**src/rtl/alu_stream_unit.sv**
```systemverilog
// alu_stream_unit: 8-op ALU behind a valid/ready input and a DEPTH-entry result FIFO (in: in_valid/A/B/F, out: out_valid/R/zero/carry/overflow, count)
module alu_stream_unit #(
  parameter int WIDTH = 32,
  parameter int DEPTH = 4
) (
  input  logic                     clk,
  input  logic                     rst,
  input  logic                     in_valid,
  output logic                     in_ready,
  input  logic [WIDTH-1:0]         A,
  input  logic [WIDTH-1:0]         B,
  input  logic [2:0]               F,
  output logic                     out_valid,
  input  logic                     out_ready,
  output logic [WIDTH-1:0]         R,
  output logic                     zero,
  output logic                     carry,
  output logic                     overflow,
  output logic [$clog2(DEPTH):0]   count
);
  localparam int AW = $clog2(DEPTH);
  logic [WIDTH:0]       w_add, w_sub;
  logic [WIDTH-1:0]     w_res;
  logic                 w_c, w_v, w_add_v, w_sub_v, w_push, w_pop;
  logic [WIDTH-1:0]     r_res [DEPTH];
  logic [DEPTH-1:0]     r_c, r_v;
  logic [AW-1:0]        r_wr, r_rd;
  logic [AW:0]          r_cnt;
  assign w_add   = {1'b0, A} + {1'b0, B};
  assign w_sub   = {1'b0, A} + {1'b0, ~B} + (WIDTH+1)'(1);
  assign w_add_v = (A[WIDTH-1] == B[WIDTH-1]) && (w_add[WIDTH-1] != A[WIDTH-1]);
  assign w_sub_v = (A[WIDTH-1] != B[WIDTH-1]) && (w_sub[WIDTH-1] != A[WIDTH-1]);
  always_comb begin
    w_res = '0;
    w_c   = 1'b0;
    w_v   = 1'b0;
    case (F)
      3'b000: w_res = A & B;
      3'b001: w_res = A | B;
      3'b010: begin
        w_res = w_add[WIDTH-1:0];
        w_c   = w_add[WIDTH];
        w_v   = w_add_v;
      end
      3'b011: w_res = A ^ B;
      3'b100: w_res = A & ~B;
      3'b101: w_res = A | ~B;
      3'b110: begin
        w_res = w_sub[WIDTH-1:0];
        w_c   = w_sub[WIDTH];
        w_v   = w_sub_v;
      end
      3'b111: begin
        w_res = WIDTH'(w_sub[WIDTH-1] ^ w_sub_v);
        w_c   = w_sub[WIDTH];
      end
    endcase
  end
  assign in_ready  = r_cnt != (AW+1)'(DEPTH);
  assign out_valid = r_cnt != '0;
  assign w_push    = in_valid && in_ready;
  assign w_pop     = out_valid && out_ready;
  assign R         = out_valid ? r_res[r_rd] : '0;
  assign zero      = out_valid && (r_res[r_rd] == '0);
  assign carry     = out_valid && r_c[r_rd];
  assign overflow  = out_valid && r_v[r_rd];
  assign count     = r_cnt;
  always_ff @(posedge clk) begin
    if (!rst && w_push) begin
      r_res[r_wr] <= w_res;
      r_c[r_wr]   <= w_c;
      r_v[r_wr]   <= w_v;
    end
  end
  always_ff @(posedge clk) begin
    if (rst) begin
      r_wr  <= '0;
      r_rd  <= '0;
      r_cnt <= '0;
    end else begin
      if (w_push) r_wr <= r_wr + 1'b1;
      if (w_pop) r_rd <= r_rd + 1'b1;
      r_cnt <= (w_push && !w_pop) ? r_cnt + 1'b1 : (!w_push && w_pop) ? r_cnt - 1'b1 : r_cnt;
    end
  end
endmodule
```
**config.mk**
```make
export PLATFORM = asap7
export DESIGN_NAME = alu_stream_unit
export DESIGN_NICKNAME = d
export VERILOG_FILES = /design/src/rtl/alu_stream_unit.sv
export SDC_FILE = /design/constraint.sdc
export NUM_CORES = 1
export LEC_CHECK = 0
export ABC_AREA = 1
export BUFFER_PORTS_ARGS = -buffer_cell BUFx4_ASAP7_75t_R
export CAP_MARGIN = 5
export CORE_UTILIZATION = 60
export CORNER = TC
export DETAILED_ROUTE_END_ITERATION = 10
export GPL_ROUTABILITY_DRIVEN = 0
export PLACE_DENSITY = 0.77
export SLEW_MARGIN = 20
export SYNTH_ARGS = -nofsm -noshare
export SYNTH_HDL_FRONTEND = slang
export SYNTH_SLANG_ARGS = --single-unit
```
**constraint.sdc**
```tcl
# times in ps, capacitances in fF
create_clock -name clk -period 720 [get_ports clk]
set_input_delay 36 -clock clk [delete_from_list [all_inputs] [get_ports clk]]
set_output_delay 36 -clock clk [all_outputs]
set_load 0.5 [all_outputs]
```
=== Yosys cells after proc, flatten, opt, wreduce, memory -nomap -nowiden ===
Memories as Yosys holds them, arrays and structs flattened. A register that Yosys moved wholly into a read port is not among the register bits.
Index checks and enable logic that the tools add are counted.
Widths: inputs -> output; s select.

* Equality and inequality tests: 12
* Muxes and demuxes: 18
* Add/subtract/negate cells: 7
* Reductions and logical operators: 19
* Magnitude comparators: 3
* Bitwise logic cells: 7

{| class="wikitable"
|+ Operator list
! kind !! count
|-
| $pmux 32 s8 || 1
|-
| $add 32x32->33 || 2
|-
| $and 32x32->32 || 2
|-
| $or 32x32->32 || 2
|-
| $add 33x1->33 const B || 1
|-
| $logic_not 32->1 || 1
|-
| $mux 32 || 1
|-
| $not 32->32 || 1
|-
| $xor 32x32->32 || 1
|-
| $eq 3x3->1 const B || 4
|-
| $logic_and 1x1->1 || 11
|-
| $bwmux 4 || 2
|-
| $eq 3x2->1 const B || 2
|-
| $lt 2x3->1 const B || 2
|-
| $mux 3 || 2
|-
| $mux 1 || 5
|-
| $add 2x1->2 const B || 2
|-
| $bmux 1 s2 || 2
|-
| $mux 2 || 2
|-
| $pmux 1 s2 || 2
|-
| $add 3x1->3 const B || 1
|-
| $eq 3x1->1 const B || 1
|-
| $logic_not 1->1 || 3
|-
| $logic_not 3->1 || 1
|-
| 10 further kinds || 12
|}

* Memories kept: 1
* Register bits after elaboration: 15
* RAM bits: 128
* Input bits: 71

{| class="wikitable"
|+ Memory list
! name !! depth !! bits a word !! rd ports !! clocked after Yosys merged registers in !! wr ports !! line !! text
|-
| r_res || 4 || 32 || 1 || 1 || 1 || 25 || <nowiki>logic [WIDTH-1:0] r_res [DEPTH];</nowiki>
|}

=== Depth between registers and ports, before layout ===
Gate-level depths: netlist (run 1).

* Depth in word-level cells: 7
* Depth in mapped cells: 14
* Mapped depth without buffers: 14

=== Worst setup path before layout (run 1) ===
Ideal clock, no wire load.

* Path kind: register -> output
* Start: reg (tool-made name)
* End: out zero
* Data arrival time: 297.1 ps
* Buffers on the path: 3
* Stages on the path, launching flop included: 11
* Data required time: 684.0 ps
* Setup slack: 386.9 ps
* Cells stage by stage: DFFHQNx1 -> BUFx2 -> INVx1 -> BUFx2 -> BUFx2 -> AO21x1 -> AO21x1 -> NAND2x1 -> AND4x1 -> AND5x1 -> AND2x2

{| class="wikitable"
|+ RTL lines
! item !! line !! text
|-
| to (decl) || 16 || <nowiki>output logic zero,</nowiki>
|}

==> tab_implementation.tex, run 1 <==
\begin{tabular}{lr}
\hline
Metric & Value \\
\hline
\multicolumn{2}{l}{\textbf{Run status}} \\
\quad Outcome & completed \\
\multicolumn{2}{l}{\textbf{Drt}} \\
\quad M2 wire length & 1790 microns \\
\quad DR WL M4 & 579 microns \\
\quad Routed Wire Length & 5102 microns \\
\quad Number of nets still failing antenna checks after routing & 0 \\
\quad Total number of vias & 16456 \\
\quad Number of DRC violations after detailed routing & 0 \\
\quad Detailed-route vias per instance & 7.661 \\
\quad Routed wirelength normalized by instance count & 2.375 microns \\
\quad Iteration-0 DRC count of the detailed router & 271 \\
\quad Detailed-router iteration count before antenna repair & 4 \\
\quad Routed M3 length & 2625 microns \\
\multicolumn{2}{l}{\textbf{Synth}} \\
\quad Number of warnings reported in the yosys synthesis log & 1 \\
\quad Mean instance size in the synthesized netlist & 0.1108 sq um \\
\quad Top-area cell type share of the netlist area & 0.1957 \\
\quad Fraction of registers with async set/reset & 0 \\
\quad Register bit total from synthesis & 145 \\
\quad Distinct cell type count of the synthesized netlist & 40 \\
\quad Cell type with the largest total area after synthesis & DFFHQNx1\_ASAP7\_75t\_R \\
\quad Synthesized netlist net count & 2022 \\
\quad Post-synthesis sequential area ratio & 0.1957 \\
\quad Count of mapped cells out of synthesis & 1949 \\
\quad Post-synth design cell area & 216.0 sq um \\
\quad Top flip-flop cell by instance count after synthesis & DFFHQNx1\_ASAP7\_75t\_R \\
\quad Cells taking the most area after synthesis & DFFHQNx1\_ASAP7\_75t\_R (20\%), AOI21x1\_ASAP7\_75t\_R (13\%), OAI21x1\_ASAP7\_75t\_R (11\%) \\
\multicolumn{2}{l}{\textbf{Timing}} \\
\quad Hold\_ws & 3.795 ps \\
\quad Ratio of final minimum period to clock period & 0.7652 \\
\quad Highest Clock Rate & 1.815 GHz \\
\quad Worst Clk Skew & 6.998 ps \\
\quad Final setup TNS & 0 ps \\
\quad Setup Viol. Count Final & 0 \\
\quad Final hold viol count & 0 \\
\quad Final period demand of the worst path & 550.9 ps \\
\quad RSZ-0062 raised after global routing & false \\
\quad Least-Margin Pin Slew & 224.2 ps \\
\quad Worst-case headroom to the max-slew limit & 0.2995 \\
\quad Slew Viols, Final & 0 \\
\multicolumn{2}{l}{\textbf{Global routing}} \\
\quad Vias in the first global route & 14916 \\
\quad Maximum number of pins on one net before global-route repair & 73 \\
\quad GR Layer Usage M3 & 0.3086 \\
\quad Gr usage total & 0.1418 \\
\quad M4 usage & 0.03101 \\
\quad Global-route track usage on M2 & 0.3195 \\
\quad Residual overflow from global routing & 0 \\
\quad GRT Max-Usage Layer & M2 \\
\quad Global-route wire length before repair & 7869 microns \\
\multicolumn{2}{l}{\textbf{Power}} \\
\quad Power density cells & 5770 mW/mm\^{}2 \\
\quad Peak VDD IR & 2.441 mV \\
\quad Leak Pwr & 183.7 nW \\
\multicolumn{2}{l}{\textbf{Clock network}} \\
\quad Total of cells resized after clock tree synthesis & 0 \\
\quad Clock net sink count & 145 \\
\quad Clock H-tree levels & 4 \\
\quad Number of buffers created by CTS & 17 \\
\quad Cell at the root of the clock tree & BUFx4\_ASAP7\_75t\_R \\
\quad Total of hold buffers inserted after clock tree synthesis & 2 \\
\quad CTS clk-pin slew, worst paths & 16 ps \\
\quad Worst-skew pair later-pin latency & 85 ps \\
\quad TritonCTS clock tree & done \\
\quad Total setup buffers inserted after CTS & 0 \\
\quad Deepest clock path buffer count & 2 \\
\multicolumn{2}{l}{\textbf{Setup path}} \\
\quad Arrival time of the worst setup path & 515 ps \\
\quad Setup Crit Path Kind & flip-flop to output port \\
\quad Kind of start point of the critical path & flip-flop \\
\quad Critical path capture point type & output port \\
\quad Maximum fanout along the worst path & 33 \\
\quad Largest delay share family, worst path & buffers and inverters \\
\quad Critical path data required time & 684 ps \\
\quad Largest incremental delay on the critical path & 64 ps \\
\quad Buf/Inv on CP & 5 \\
\quad CP cell instances & BUFx3, INVx1, BUFx6f, BUFx6f, AO21x1, AO21x1, OAI21x1, OR4x1, OR4x1, NOR2x1, AND2x2, BUFx4 \\
\quad R2R Path Start & count[0] \\
\quad Master of the slowest instance on the critical path & INVx1\_ASAP7\_75t\_R \\
\multicolumn{2}{l}{\textbf{Final layout}} \\
\quad Count of nets after finishing & 2070 \\
\quad Antenna fix cells & 0 \\
\quad Multi-input gate area & 154.6 sq um \\
\quad Area taken by flip-flops and latches & 42.30 sq um \\
\quad Filler Cells Inserted & 2001 \\
\quad Area delta synth->final & 6.614\% \\
\quad Fraction of layout cells with a size suffix above 1 & 0.2652 \\
\quad Final Util & 0.6542 \\
\multicolumn{2}{l}{\textbf{Floorplan}} \\
\quad Height of the die & 20.98 microns \\
\quad Placeable core region & 352.1 sq um \\
\quad Initial standard-cell utilization of the core & 0.6136 \\
\quad Number of standard-cell rows in the floorplan & 69 \\
\quad Area of the die & 440.0 sq um \\
\quad I/O pin count & 111 \\
\quad Die W & 20.98 microns \\
\multicolumn{2}{l}{\textbf{Place}} \\
\quad Detailed placer's ending HPWL & 4071 microns \\
\quad Number of I/O port buffers & 110 \\
\multicolumn{2}{l}{\textbf{Flow run}} \\
\quad Number of maximum-capacitance constraint violations & 0 \\
\multicolumn{2}{l}{\textbf{Min path}} \\
\quad Hold Crit Start & rst \\
\quad Kind of path behind the tightest hold check & input port to flip-flop \\
\hline
\end{tabular}
state kept, by name, summed over array words and instances, names as in the netlist, named ones only:
name,cells
r_res,128
r_rd,2
count,3
r_c,4
r_v,4
r_wr,2
synth_stat cells (all sizes together), types with 2 or more instances:
| cell | n |
|---|---|
| AND2 | 143 |
| NAND2 | 225 |
| NAND3 | 8 |
| AND3 | 11 |
| MAJ | 3 |
| DFFHQN | 145 |
| OR4 | 5 |
| FA | 2 |
| AOI221 | 6 |
| BUF | 93 |
| OA211 | 21 |
| OR2 | 22 |
| AOI211 | 2 |
| AOI21 | 235 |
| XNOR2 | 40 |
| NOR2 | 224 |
| OAI21 | 199 |
| OAI22 | 4 |
| AO21 | 178 |
| INV | 249 |
| AND5 | 2 |
| AOI22 | 2 |
| OA21 | 27 |
| XOR2 | 67 |
| OR3 | 19 |
| AO32 | 10 |
| NOR3 | 2 |
| AND4 | 3 |
cell type report:
type,count,share of cell area
multi-input combinational,1462,0.6713
sequential,145,0.1836
timing repair buffer,122,0.05368
inverter,249,0.04868
clock buffer,27,0.02361
tap,138,0.01747
clock inverter,5,0.001582
cells by family after synthesis:
group | share of synthesized area
AOI/OAI and AO/OA | 0.3479
and+or+nand+nor | 0.2844
buffers and inverters | 0.08854
DFF | 0.1957
xor gates and xnor gates | 0.07977
adders and majority gates | 0.003712
worst paths after layout:
check / endpoint / cells past startpoint / slack (ps)
hold / removal: count[0] / 4 / 4
setup reg to reg: r_res[2][17] / 9 / 233
setup / recovery: zero / 12 / 169
hold reg to reg: r_res[3][14] / 1 / 52
per-layer routing:
layer | vias to the layer above | part of all wire
M1 | 6416 | -
M2 | 8956 | 0.35
M3 | 994 | 0.51
M4 | 90 | 0.11
M5 | 0 | 0.021
M6 | 0 | 0
M7 | - | 0
stage by stage:
stage / instances / setup slack (ps) / total power (W) / cell area (sq um)
2_1_floorplan: 1949 / 386.9 / 0.0009749 / 216.0
3_3_place_gp: 2112 / 243.5 / 0.001076 / 224.1
3_5_place_dp: 2112 / 241.1 / 0.001083 / 224.1
4_1_cts: 2146 / 150.2 / 0.001330 / 230.0
5_1_grt: 2148 / 158.8 / 0.001372 / 230.3
6_report: 2148 / 169.1 / 0.001329 / 230.3
layout by cell type (no fill, tap or decap), drive strengths merged:
cell | Yosys | final
XOR2 | 67 | 67
NAND3 | 8 | 8
AO32 | 10 | 10
AND2 | 143 | 143
BUF | 93 | 149
OAI22 | 4 | 4
XNOR2 | 40 | 40
OR2 | 22 | 22
AO21 | 178 | 178
AOI22 | 2 | 2
AOI211 | 2 | 2
OR4 | 5 | 5
MAJ | 3 | 3
AO221 | 1 | 1
AOI221 | 6 | 6
OA21 | 27 | 27
AOI21 | 235 | 235
NAND2 | 225 | 225
DFFHQN | 145 | 145
OR5 | 1 | 1
AND5 | 2 | 2
OA211 | 21 | 21
AND3 | 11 | 11
NOR2 | 224 | 224
OAI21 | 199 | 199
OR3 | 19 | 19
NOR3 | 2 | 2
INV | 249 | 254
FA | 2 | 2
AND4 | 3 | 3
worst register-to-register path, stage delays in order, from the launching register on:
cell	delay [ps]
DFFHQNx1_ASAP7_75t_R	71
AND2x2_ASAP7_75t_R	41
NAND2x2_ASAP7_75t_R	15
AND2x2_ASAP7_75t_R	29
INVx1_ASAP7_75t_R	11
OR3x1_ASAP7_75t_R	41
NOR2x2_ASAP7_75t_R	89
INVx2_ASAP7_75t_R	101
AND2x2_ASAP7_75t_R	54
AOI21x1_ASAP7_75t_R	13
report_power, final:
part           internal [W]  leakage, nW  switching [W]  total, W
Combinational      0.000293          142       0.000342  0.000635
Sequential         0.000402         33.0      0.0000411  0.000443
Clock              0.000158         8.48      0.0000929  0.000251
Power figures use the tool's default switching activity.
==> run 2, diff against run 1 <==
clock period = 540 ps   (was 720 ps; I/O delays follow)
==> tab_implementation.tex, run 2 (synthesis gave the netlist of run 1 again) <==
\begin{tabular}{lr}
\hline
Metric & Value \\
\hline
\multicolumn{2}{l}{\textbf{Drt}} \\
\quad Number of nets still failing antenna checks after routing & 0 (unchanged) \\
\quad Routed wirelength normalized by instance count & 2.332 microns (-1.8\%) \\
\quad Number of DRC violations after detailed routing & 0 (unchanged) \\
\quad Detailed-route vias per instance & 7.644 (-0.23\%) \\
\quad Total number of vias & 16472 (+0.097\%) \\
\quad Iteration-0 DRC count of the detailed router & 210 (-23\%) \\
\quad Routed Wire Length & 5025 microns (-1.5\%) \\
\quad M2 wire length & 1743 microns (-2.6\%) \\
\quad Detailed-router iteration count before antenna repair & 4 (unchanged) \\
\quad DR WL M4 & 544 microns (-6.0\%) \\
\quad Routed M3 length & 2636 microns (+0.42\%) \\
\multicolumn{2}{l}{\textbf{Setup path}} \\
\quad Kind of start point of the critical path & flip-flop \\
\quad Arrival time of the worst setup path & 481 ps (-34 ps) \\
\quad Maximum fanout along the worst path & 72 (+120\%) \\
\quad Critical path capture point type & output port \\
\quad Setup Crit Path Kind & flip-flop to output port \\
\quad Logic depth of the worst register-to-register path & 9 (unchanged) \\
\quad R2R Path Start & count[0] \\
\quad Critical path data required time & 513 ps (-171 ps) \\
\multicolumn{2}{l}{\textbf{Final layout}} \\
\quad Most frequent cells in the layout & AOI21x1\_ASAP7\_75t\_R (235), INVx1\_ASAP7\_75t\_R (228), NAND2x1\_ASAP7\_75t\_R (210), NOR2x1\_ASAP7\_75t\_R (200), OAI21x1\_ASAP7\_75t\_R (199) \\
\quad Largest register FFs & 128 (unchanged) \\
\quad Antenna fix cells & 0 (unchanged) \\
\quad Fraction of layout cells with a size suffix above 1 & 0.2677 (+0.002550) \\
\quad Filler Cells Inserted & 1971 (-1.5\%) \\
\quad Register with the most flip-flops & r\_res \\
\quad Most common library cell in the layout ignoring fill and taps & AOI21x1\_ASAP7\_75t\_R \\
\quad Largest registers & r\_res: 128 flops, r\_c: 4 flops, r\_v: 4 flops \\
\quad Post-layout instance area & 231.3 sq um (+0.41\%) \\
\quad Area delta synth->final & 7.046\% \\
\quad Count of nets after finishing & 2077 (+0.34\%) \\
\multicolumn{2}{l}{\textbf{Timing}} \\
\quad Hold\_ws & 14.26 ps (+10.47 ps) \\
\quad Final period demand of the worst path & 507.9 ps \\
\quad Final setup TNS & 0 ps (unchanged) \\
\quad Highest Clock Rate & 1.969 GHz \\
\quad Worst-case headroom to the max-slew limit & 0.2430 (-0.05642) \\
\quad Worst Clk Skew & 5.651 ps (-1.347 ps) \\
\quad RSZ-0062 raised after global routing & false \\
\quad Least-Margin Pin Slew & 242.2 ps (+18.06 ps) \\
\quad Slew Viols, Final & 0 (unchanged) \\
\quad Ratio of final minimum period to clock period & 0.9405 \\
\quad Final hold viol count & 0 (unchanged) \\
\quad PnR worst setup slack & 32.12 ps (-136.9 ps) \\
\quad Setup Viol. Count Final & 0 (unchanged) \\
\multicolumn{2}{l}{\textbf{Clock network}} \\
\quad Deepest clock path buffer count & 2 (unchanged) \\
\quad Cell at the root of the clock tree & BUFx4\_ASAP7\_75t\_R \\
\quad Worst-skew pair later-pin latency & 85 ps (about the same) \\
\quad Clock net sink count & 145 (unchanged) \\
\quad Clock H-tree levels & 4 (unchanged) \\
\quad CTS clk-pin slew, worst paths & 15 ps (about the same) \\
\quad Number of buffers created by CTS & 17 (unchanged) \\
\quad Total setup buffers inserted after CTS & 0 (unchanged) \\
\quad TritonCTS clock tree & done \\
\multicolumn{2}{l}{\textbf{Power}} \\
\quad Power density cells & 7718 mW/mm\^{}2 (+34\%) \\
\quad Leak Pwr & 185.0 nW (+0.72\%) \\
\quad Peak VDD IR & 3.019 mV (+24\%) \\
\multicolumn{2}{l}{\textbf{Place}} \\
\quad Worst slack, placed & 129.5 ps (-111.6 ps) \\
\quad Dpl cell area & 224.8 sq um (+0.30\%) \\
\quad Detailed placer's ending HPWL & 3993 microns (-1.9\%) \\
\quad Number of I/O port buffers & 110 (unchanged) \\
\multicolumn{2}{l}{\textbf{Floorplan}} \\
\quad Initial standard-cell utilization of the core & 0.6136 (unchanged) \\
\quad Die W & 20.98 microns (unchanged) \\
\quad Area of the die & 440.0 sq um (unchanged) \\
\quad Height of the die & 20.98 microns (unchanged) \\
\quad Number of standard-cell rows in the floorplan & 69 (unchanged) \\
\quad Placeable core region & 352.1 sq um (unchanged) \\
\quad I/O pin count & 111 (unchanged) \\
\multicolumn{2}{l}{\textbf{Min path}} \\
\quad Hold Crit Start & B[31] \\
\quad Min-Delay Path Depth & 5 (+1) \\
\quad Kind of path behind the tightest hold check & input port to flip-flop \\
\multicolumn{2}{l}{\textbf{Global routing}} \\
\quad Residual overflow from global routing & 0 (unchanged) \\
\quad Global-route wire length before repair & 7770 microns (-1.3\%) \\
\quad Maximum number of pins on one net before global-route repair & 73 (unchanged) \\
\quad Vias in the first global route & 14995 (+0.53\%) \\
\quad Gr usage total & 0.1400 (-0.001815) \\
\multicolumn{2}{l}{\textbf{Run status}} \\
\quad Outcome & completed \\
\multicolumn{2}{l}{\textbf{Flow run}} \\
\quad Number of maximum-capacitance constraint violations & 0 (unchanged) \\
\hline
\end{tabular}
==> run 2: cell count changes in the layout (fill, tap and decap cells not counted), sizes merged <==
cell	delta
INV	-2
BUF	+9
==> run 2: layer usage <==
metal | global-route usage | share of wire
M6 | 0 | 0
M7 | 0 | 0
M5 | 0.02347 | 0.020
M4 | 0.03119 | 0.11
M2 | 0.3094 | 0.35
M3 | 0.3093 | 0.52
==> run 2: cell type report <==
type                    instances  area (sq um)  share of cell area
clock buffers                  29         5.817             0.02515
inverters                     249         11.21             0.04848
well taps                     138         4.024             0.01740
repair buffers                129         13.03             0.05636
multi-input cells            1462         154.6              0.6686
clock inverters                 3        0.2479            0.001072
flip-flops and latches        145         42.30              0.1829
==> run 2: where the power goes <==
part | leakage, nW | switching, W | internal, W | total, W
registers | 33.0 | 0.0000548 | 0.000536 | 0.000590
logic | 143 | 0.000455 | 0.000393 | 0.000848
clock network | 8.89 | 0.000124 | 0.000223 | 0.000347
total | 185 | 0.000634 | 0.00115 | 0.00178
==> run 2: worst max-delay path, cell delays in order (launching register included) <==
cell and delay [ps]:
DFFHQNx2_ASAP7_75t_R 60, BUFx3_ASAP7_75t_R 71, AO21x1_ASAP7_75t_R 42, AO21x1_ASAP7_75t_R 19, OAI21x1_ASAP7_75t_R 16, OR4x1_ASAP7_75t_R 37
OR4x1_ASAP7_75t_R 42, NOR2x1_ASAP7_75t_R 14, AND2x2_ASAP7_75t_R 21, BUFx4_ASAP7_75t_R 22
==> run 2: path summary, 6_finish.rpt <==
kind,end,slack (ps)
setup / recovery,zero,32
hold reg to reg,r_res[2][10],52
setup reg to reg,r_res[0][19],120
hold / removal,r_v[0],14
==> run 2: timing repair <==
| action | 4_1_cts | 5_1_grt |
|---|---|---|
| hold buffers | 6 | 0 |
| endpoints found under the hold margin | 11 | 0 |
| gates resized for setup | 0 | 0 |
==> run 2: through the flow <==
stage,total power [W],instances,utilization
finish,0.001785,2155,0.6568
global route,0.001844,2155,0.6568
CTS,0.001787,2155,0.6568
detailed placement,0.001444,2117,0.6383
global placement,0.001434,2117,0.6383
floorplan,0.001300,1949,-
==> run 3, diff against run 2 <==
CELL_PAD_IN_SITES_DETAIL_PLACEMENT = 0   (was not set)
CELL_PAD_IN_SITES_GLOBAL_PLACEMENT = 2   (was not set)
CORE_UTILIZATION = 39   (was 60)
PLACE_DENSITY = 0.78   (was 0.77)
==> tab_implementation.tex, run 3 (synthesis gave the netlist of run 1 again) <==
\begin{tabular}{lr}
\hline
Metric & Value \\
\hline
\multicolumn{2}{l}{\textbf{Timing}} \\
\quad RSZ-0062 raised after global routing & false \\
\quad PnR worst setup slack & 46.68 ps (+14.56 ps) \\
\quad Worst Clk Skew & 5.326 ps (-0.3251 ps) \\
\quad Final setup TNS & 0 ps (unchanged) \\
\quad Ratio of final minimum period to clock period & 0.9136 (-0.02696) \\
\quad Highest Clock Rate & 2.027 GHz (+3.0\%) \\
\quad Final hold viol count & 0 (unchanged) \\
\quad Worst-case headroom to the max-slew limit & 0.2514 (+0.008311) \\
\quad Setup Viol. Count Final & 0 (unchanged) \\
\quad Least-Margin Pin Slew & 239.6 ps (-2.659 ps) \\
\quad Slew Viols, Final & 0 (unchanged) \\
\quad Final period demand of the worst path & 493.3 ps (-14.56 ps) \\
\quad Hold\_ws & 7.023 ps (-7.242 ps) \\
\multicolumn{2}{l}{\textbf{Min path}} \\
\quad Kind of path behind the tightest hold check & input port to flip-flop \\
\multicolumn{2}{l}{\textbf{Drt}} \\
\quad Routed wirelength normalized by instance count & 2.619 microns (+12\%) \\
\quad Detailed-router iteration count before antenna repair & 4 (unchanged) \\
\quad Total number of vias & 16201 (-1.6\%) \\
\quad Detailed-route vias per instance & 7.401 (-3.2\%) \\
\quad Number of DRC violations after detailed routing & 0 (unchanged) \\
\quad Iteration-0 DRC count of the detailed router & 235 (+12\%) \\
\quad Routed Wire Length & 5732 microns (+14\%) \\
\quad Number of nets still failing antenna checks after routing & 0 (unchanged) \\
\multicolumn{2}{l}{\textbf{Power}} \\
\quad Power density cells & 8131 mW/mm\^{}2 (+5.4\%) \\
\quad Peak VDD IR & 3.333 mV (+10\%) \\
\quad Leak Pwr & 191.0 nW (+3.2\%) \\
\multicolumn{2}{l}{\textbf{Setup path}} \\
\quad Arrival time of the worst setup path & 466 ps (-15 ps) \\
\quad Maximum fanout along the worst path & 72 (unchanged) \\
\quad Critical path capture point type & output port \\
\quad Setup slack on the worst flop-to-flop path & 145 ps (+25 ps) \\
\quad Worst reg2reg path endpoint & r\_res[0][16] \\
\quad Kind of start point of the critical path & flip-flop \\
\quad Capturing instance or port of the critical path & zero \\
\quad R2R Path Start & count[0] \\
\quad Setup Crit Path Kind & flip-flop to output port \\
\quad Logic depth of the worst register-to-register path & 9 (unchanged) \\
\quad Critical path data required time & 513 ps (about the same) \\
\multicolumn{2}{l}{\textbf{Final layout}} \\
\quad Register with the most flip-flops & r\_res \\
\quad Fraction of layout cells with a size suffix above 1 & 0.2677 (unchanged) \\
\quad Antenna fix cells & 0 (unchanged) \\
\quad Largest register FFs & 128 (unchanged) \\
\quad Most frequent cells in the layout & AOI21x1\_ASAP7\_75t\_R (235), INVx1\_ASAP7\_75t\_R (228), NAND2x1\_ASAP7\_75t\_R (210), NOR2x1\_ASAP7\_75t\_R (200), OAI21x1\_ASAP7\_75t\_R (199) \\
\quad Area delta synth->final & 9.043\% \\
\quad Count of nets after finishing & 2077 (unchanged) \\
\quad Filler Cells Inserted & 3000 (+52\%) \\
\quad Most common library cell in the layout ignoring fill and taps & AOI21x1\_ASAP7\_75t\_R \\
\quad Post-layout instance area & 235.6 sq um (+1.9\%) \\
\quad Largest registers & r\_res: 128 flops, r\_c: 4 flops, r\_v: 4 flops \\
\quad Final cell count without fillers & 2189 (+1.6\%) \\
\multicolumn{2}{l}{\textbf{Place}} \\
\quad Number of placed instances with taps included & 2152 (+1.7\%) \\
\quad Dpl cell area & 225.8 sq um (+0.48\%) \\
\quad Detailed placer's ending HPWL & 4600 microns (+15\%) \\
\quad Number of I/O port buffers & 110 (unchanged) \\
\quad Worst slack, placed & 138.6 ps (+9.100 ps) \\
\multicolumn{2}{l}{\textbf{Clock network}} \\
\quad TritonCTS clock tree & done \\
\quad CTS clk-pin slew, worst paths & 13 ps (-2 ps) \\
\quad Clock net sink count & 145 (unchanged) \\
\quad Clock H-tree levels & 4 (unchanged) \\
\quad Deepest clock path buffer count & 2 (unchanged) \\
\quad Cell at the root of the clock tree & BUFx8\_ASAP7\_75t\_R \\
\quad Worst-skew pair later-pin latency & 78 ps (-7 ps) \\
\quad Total setup buffers inserted after CTS & 0 (unchanged) \\
\quad Number of buffers created by CTS & 17 (unchanged) \\
\multicolumn{2}{l}{\textbf{Floorplan}} \\
\quad Area of the die & 652.1 sq um (+48\%) \\
\quad Number of standard-cell rows in the floorplan & 86 (+25\%) \\
\quad Initial standard-cell utilization of the core & 0.3961 (-0.2175) \\
\quad I/O pin count & 111 (unchanged) \\
\quad Placeable core region & 545.4 sq um (+55\%) \\
\quad Height of the die & 25.54 microns (+22\%) \\
\quad Die W & 25.54 microns (+22\%) \\
\multicolumn{2}{l}{\textbf{Global routing}} \\
\quad Maximum number of pins on one net before global-route repair & 73 (unchanged) \\
\quad Global-route wire length before repair & 8471 microns (+9.0\%) \\
\quad Vias in the first global route & 14515 (-3.2\%) \\
\quad Residual overflow from global routing & 0 (unchanged) \\
\quad Gr usage total & 0.1067 (-0.03334) \\
\multicolumn{2}{l}{\textbf{Run status}} \\
\quad Outcome & completed \\
\multicolumn{2}{l}{\textbf{Flow run}} \\
\quad Number of maximum-capacitance constraint violations & 0 (unchanged) \\
\hline
\end{tabular}
==> run 3: what timing repair did <==
action                    CTS  global route
hold buffers                3             0
resized for setup           0             0
hold endpoints to repair    5             0
==> run 3: final cells by class <==
class / instances / area (sq um) / share of cell area
Clock buffer: 23 / 7.611 / 0.03231
Multi-Input combinational cell: 1462 / 154.6 / 0.6564
Tap cell: 172 / 5.016 / 0.02129
Sequential cell: 145 / 42.30 / 0.1795
Clock inverter: 9 / 1.268 / 0.005384
Timing Repair Buffer: 129 / 13.54 / 0.05749
Inverter: 249 / 11.21 / 0.04759
==> run 3: how the worst min path moves through the flow <==
stage / cells past startpoint / startpoint / slack, ps / endpoint
2_1_floorplan: 1 / r_res[3][10] / 49 / r_res[3][10]
3_3_place_gp: 1 / r_res[0][14] / 52 / r_res[0][14]
3_5_place_dp: 1 / r_res[0][10] / 52 / r_res[0][10]
4_1_cts: 3 / in_valid / 3 / r_wr[0]
5_1_grt: 3 / in_valid / 2 / r_wr[0]
6_report: 3 / in_valid / 7 / r_wr[0]
==> run 3: stage by stage <==
| step | total power (W) | util |
|---|---|---|
| after detailed placement | 0.001456 | 0.4141 |
| after floorplan | 0.001300 | - |
| after global routing | 0.001983 | 0.4319 |
| final | 0.001916 | 0.4319 |
| after CTS | 0.001924 | 0.4307 |
| after global placement | 0.001452 | 0.4141 |
==> run 3: worst max-delay path, stage by stage, from the launching register on <==
cell	delay, ps
DFFHQNx2_ASAP7_75t_R	59
BUFx3_ASAP7_75t_R	85
AO21x1_ASAP7_75t_R	40
AO21x1_ASAP7_75t_R	19
OAI21x1_ASAP7_75t_R	16
OR4x1_ASAP7_75t_R	39
OR4x1_ASAP7_75t_R	42
NOR2x1_ASAP7_75t_R	14
AND2x2_ASAP7_75t_R	21
BUFx4_ASAP7_75t_R	22
==> run 3: layer usage <==
metal  vias up  wire length, microns  track usage
M4          73                   365      0.01636
M2        9057                  2415       0.2614
M5           0                   101      0.01742
M6           0                     0            0
M7           -                     0            0
M1        6433                     -            -
M3         638                  2850       0.2196
==> run 3: report_power, final <==
| part | leakage (nW) | internal (W) | switching (W) | total (W) |
|---|---|---|---|---|
| registers | 33.0 | 0.000537 | 0.0000563 | 0.000593 |
| clock network | 13.2 | 0.000314 | 0.000156 | 0.000470 |
| logic | 145 | 0.000393 | 0.000459 | 0.000853 |
| total | 191 | 0.00124 | 0.000671 | 0.00192 |
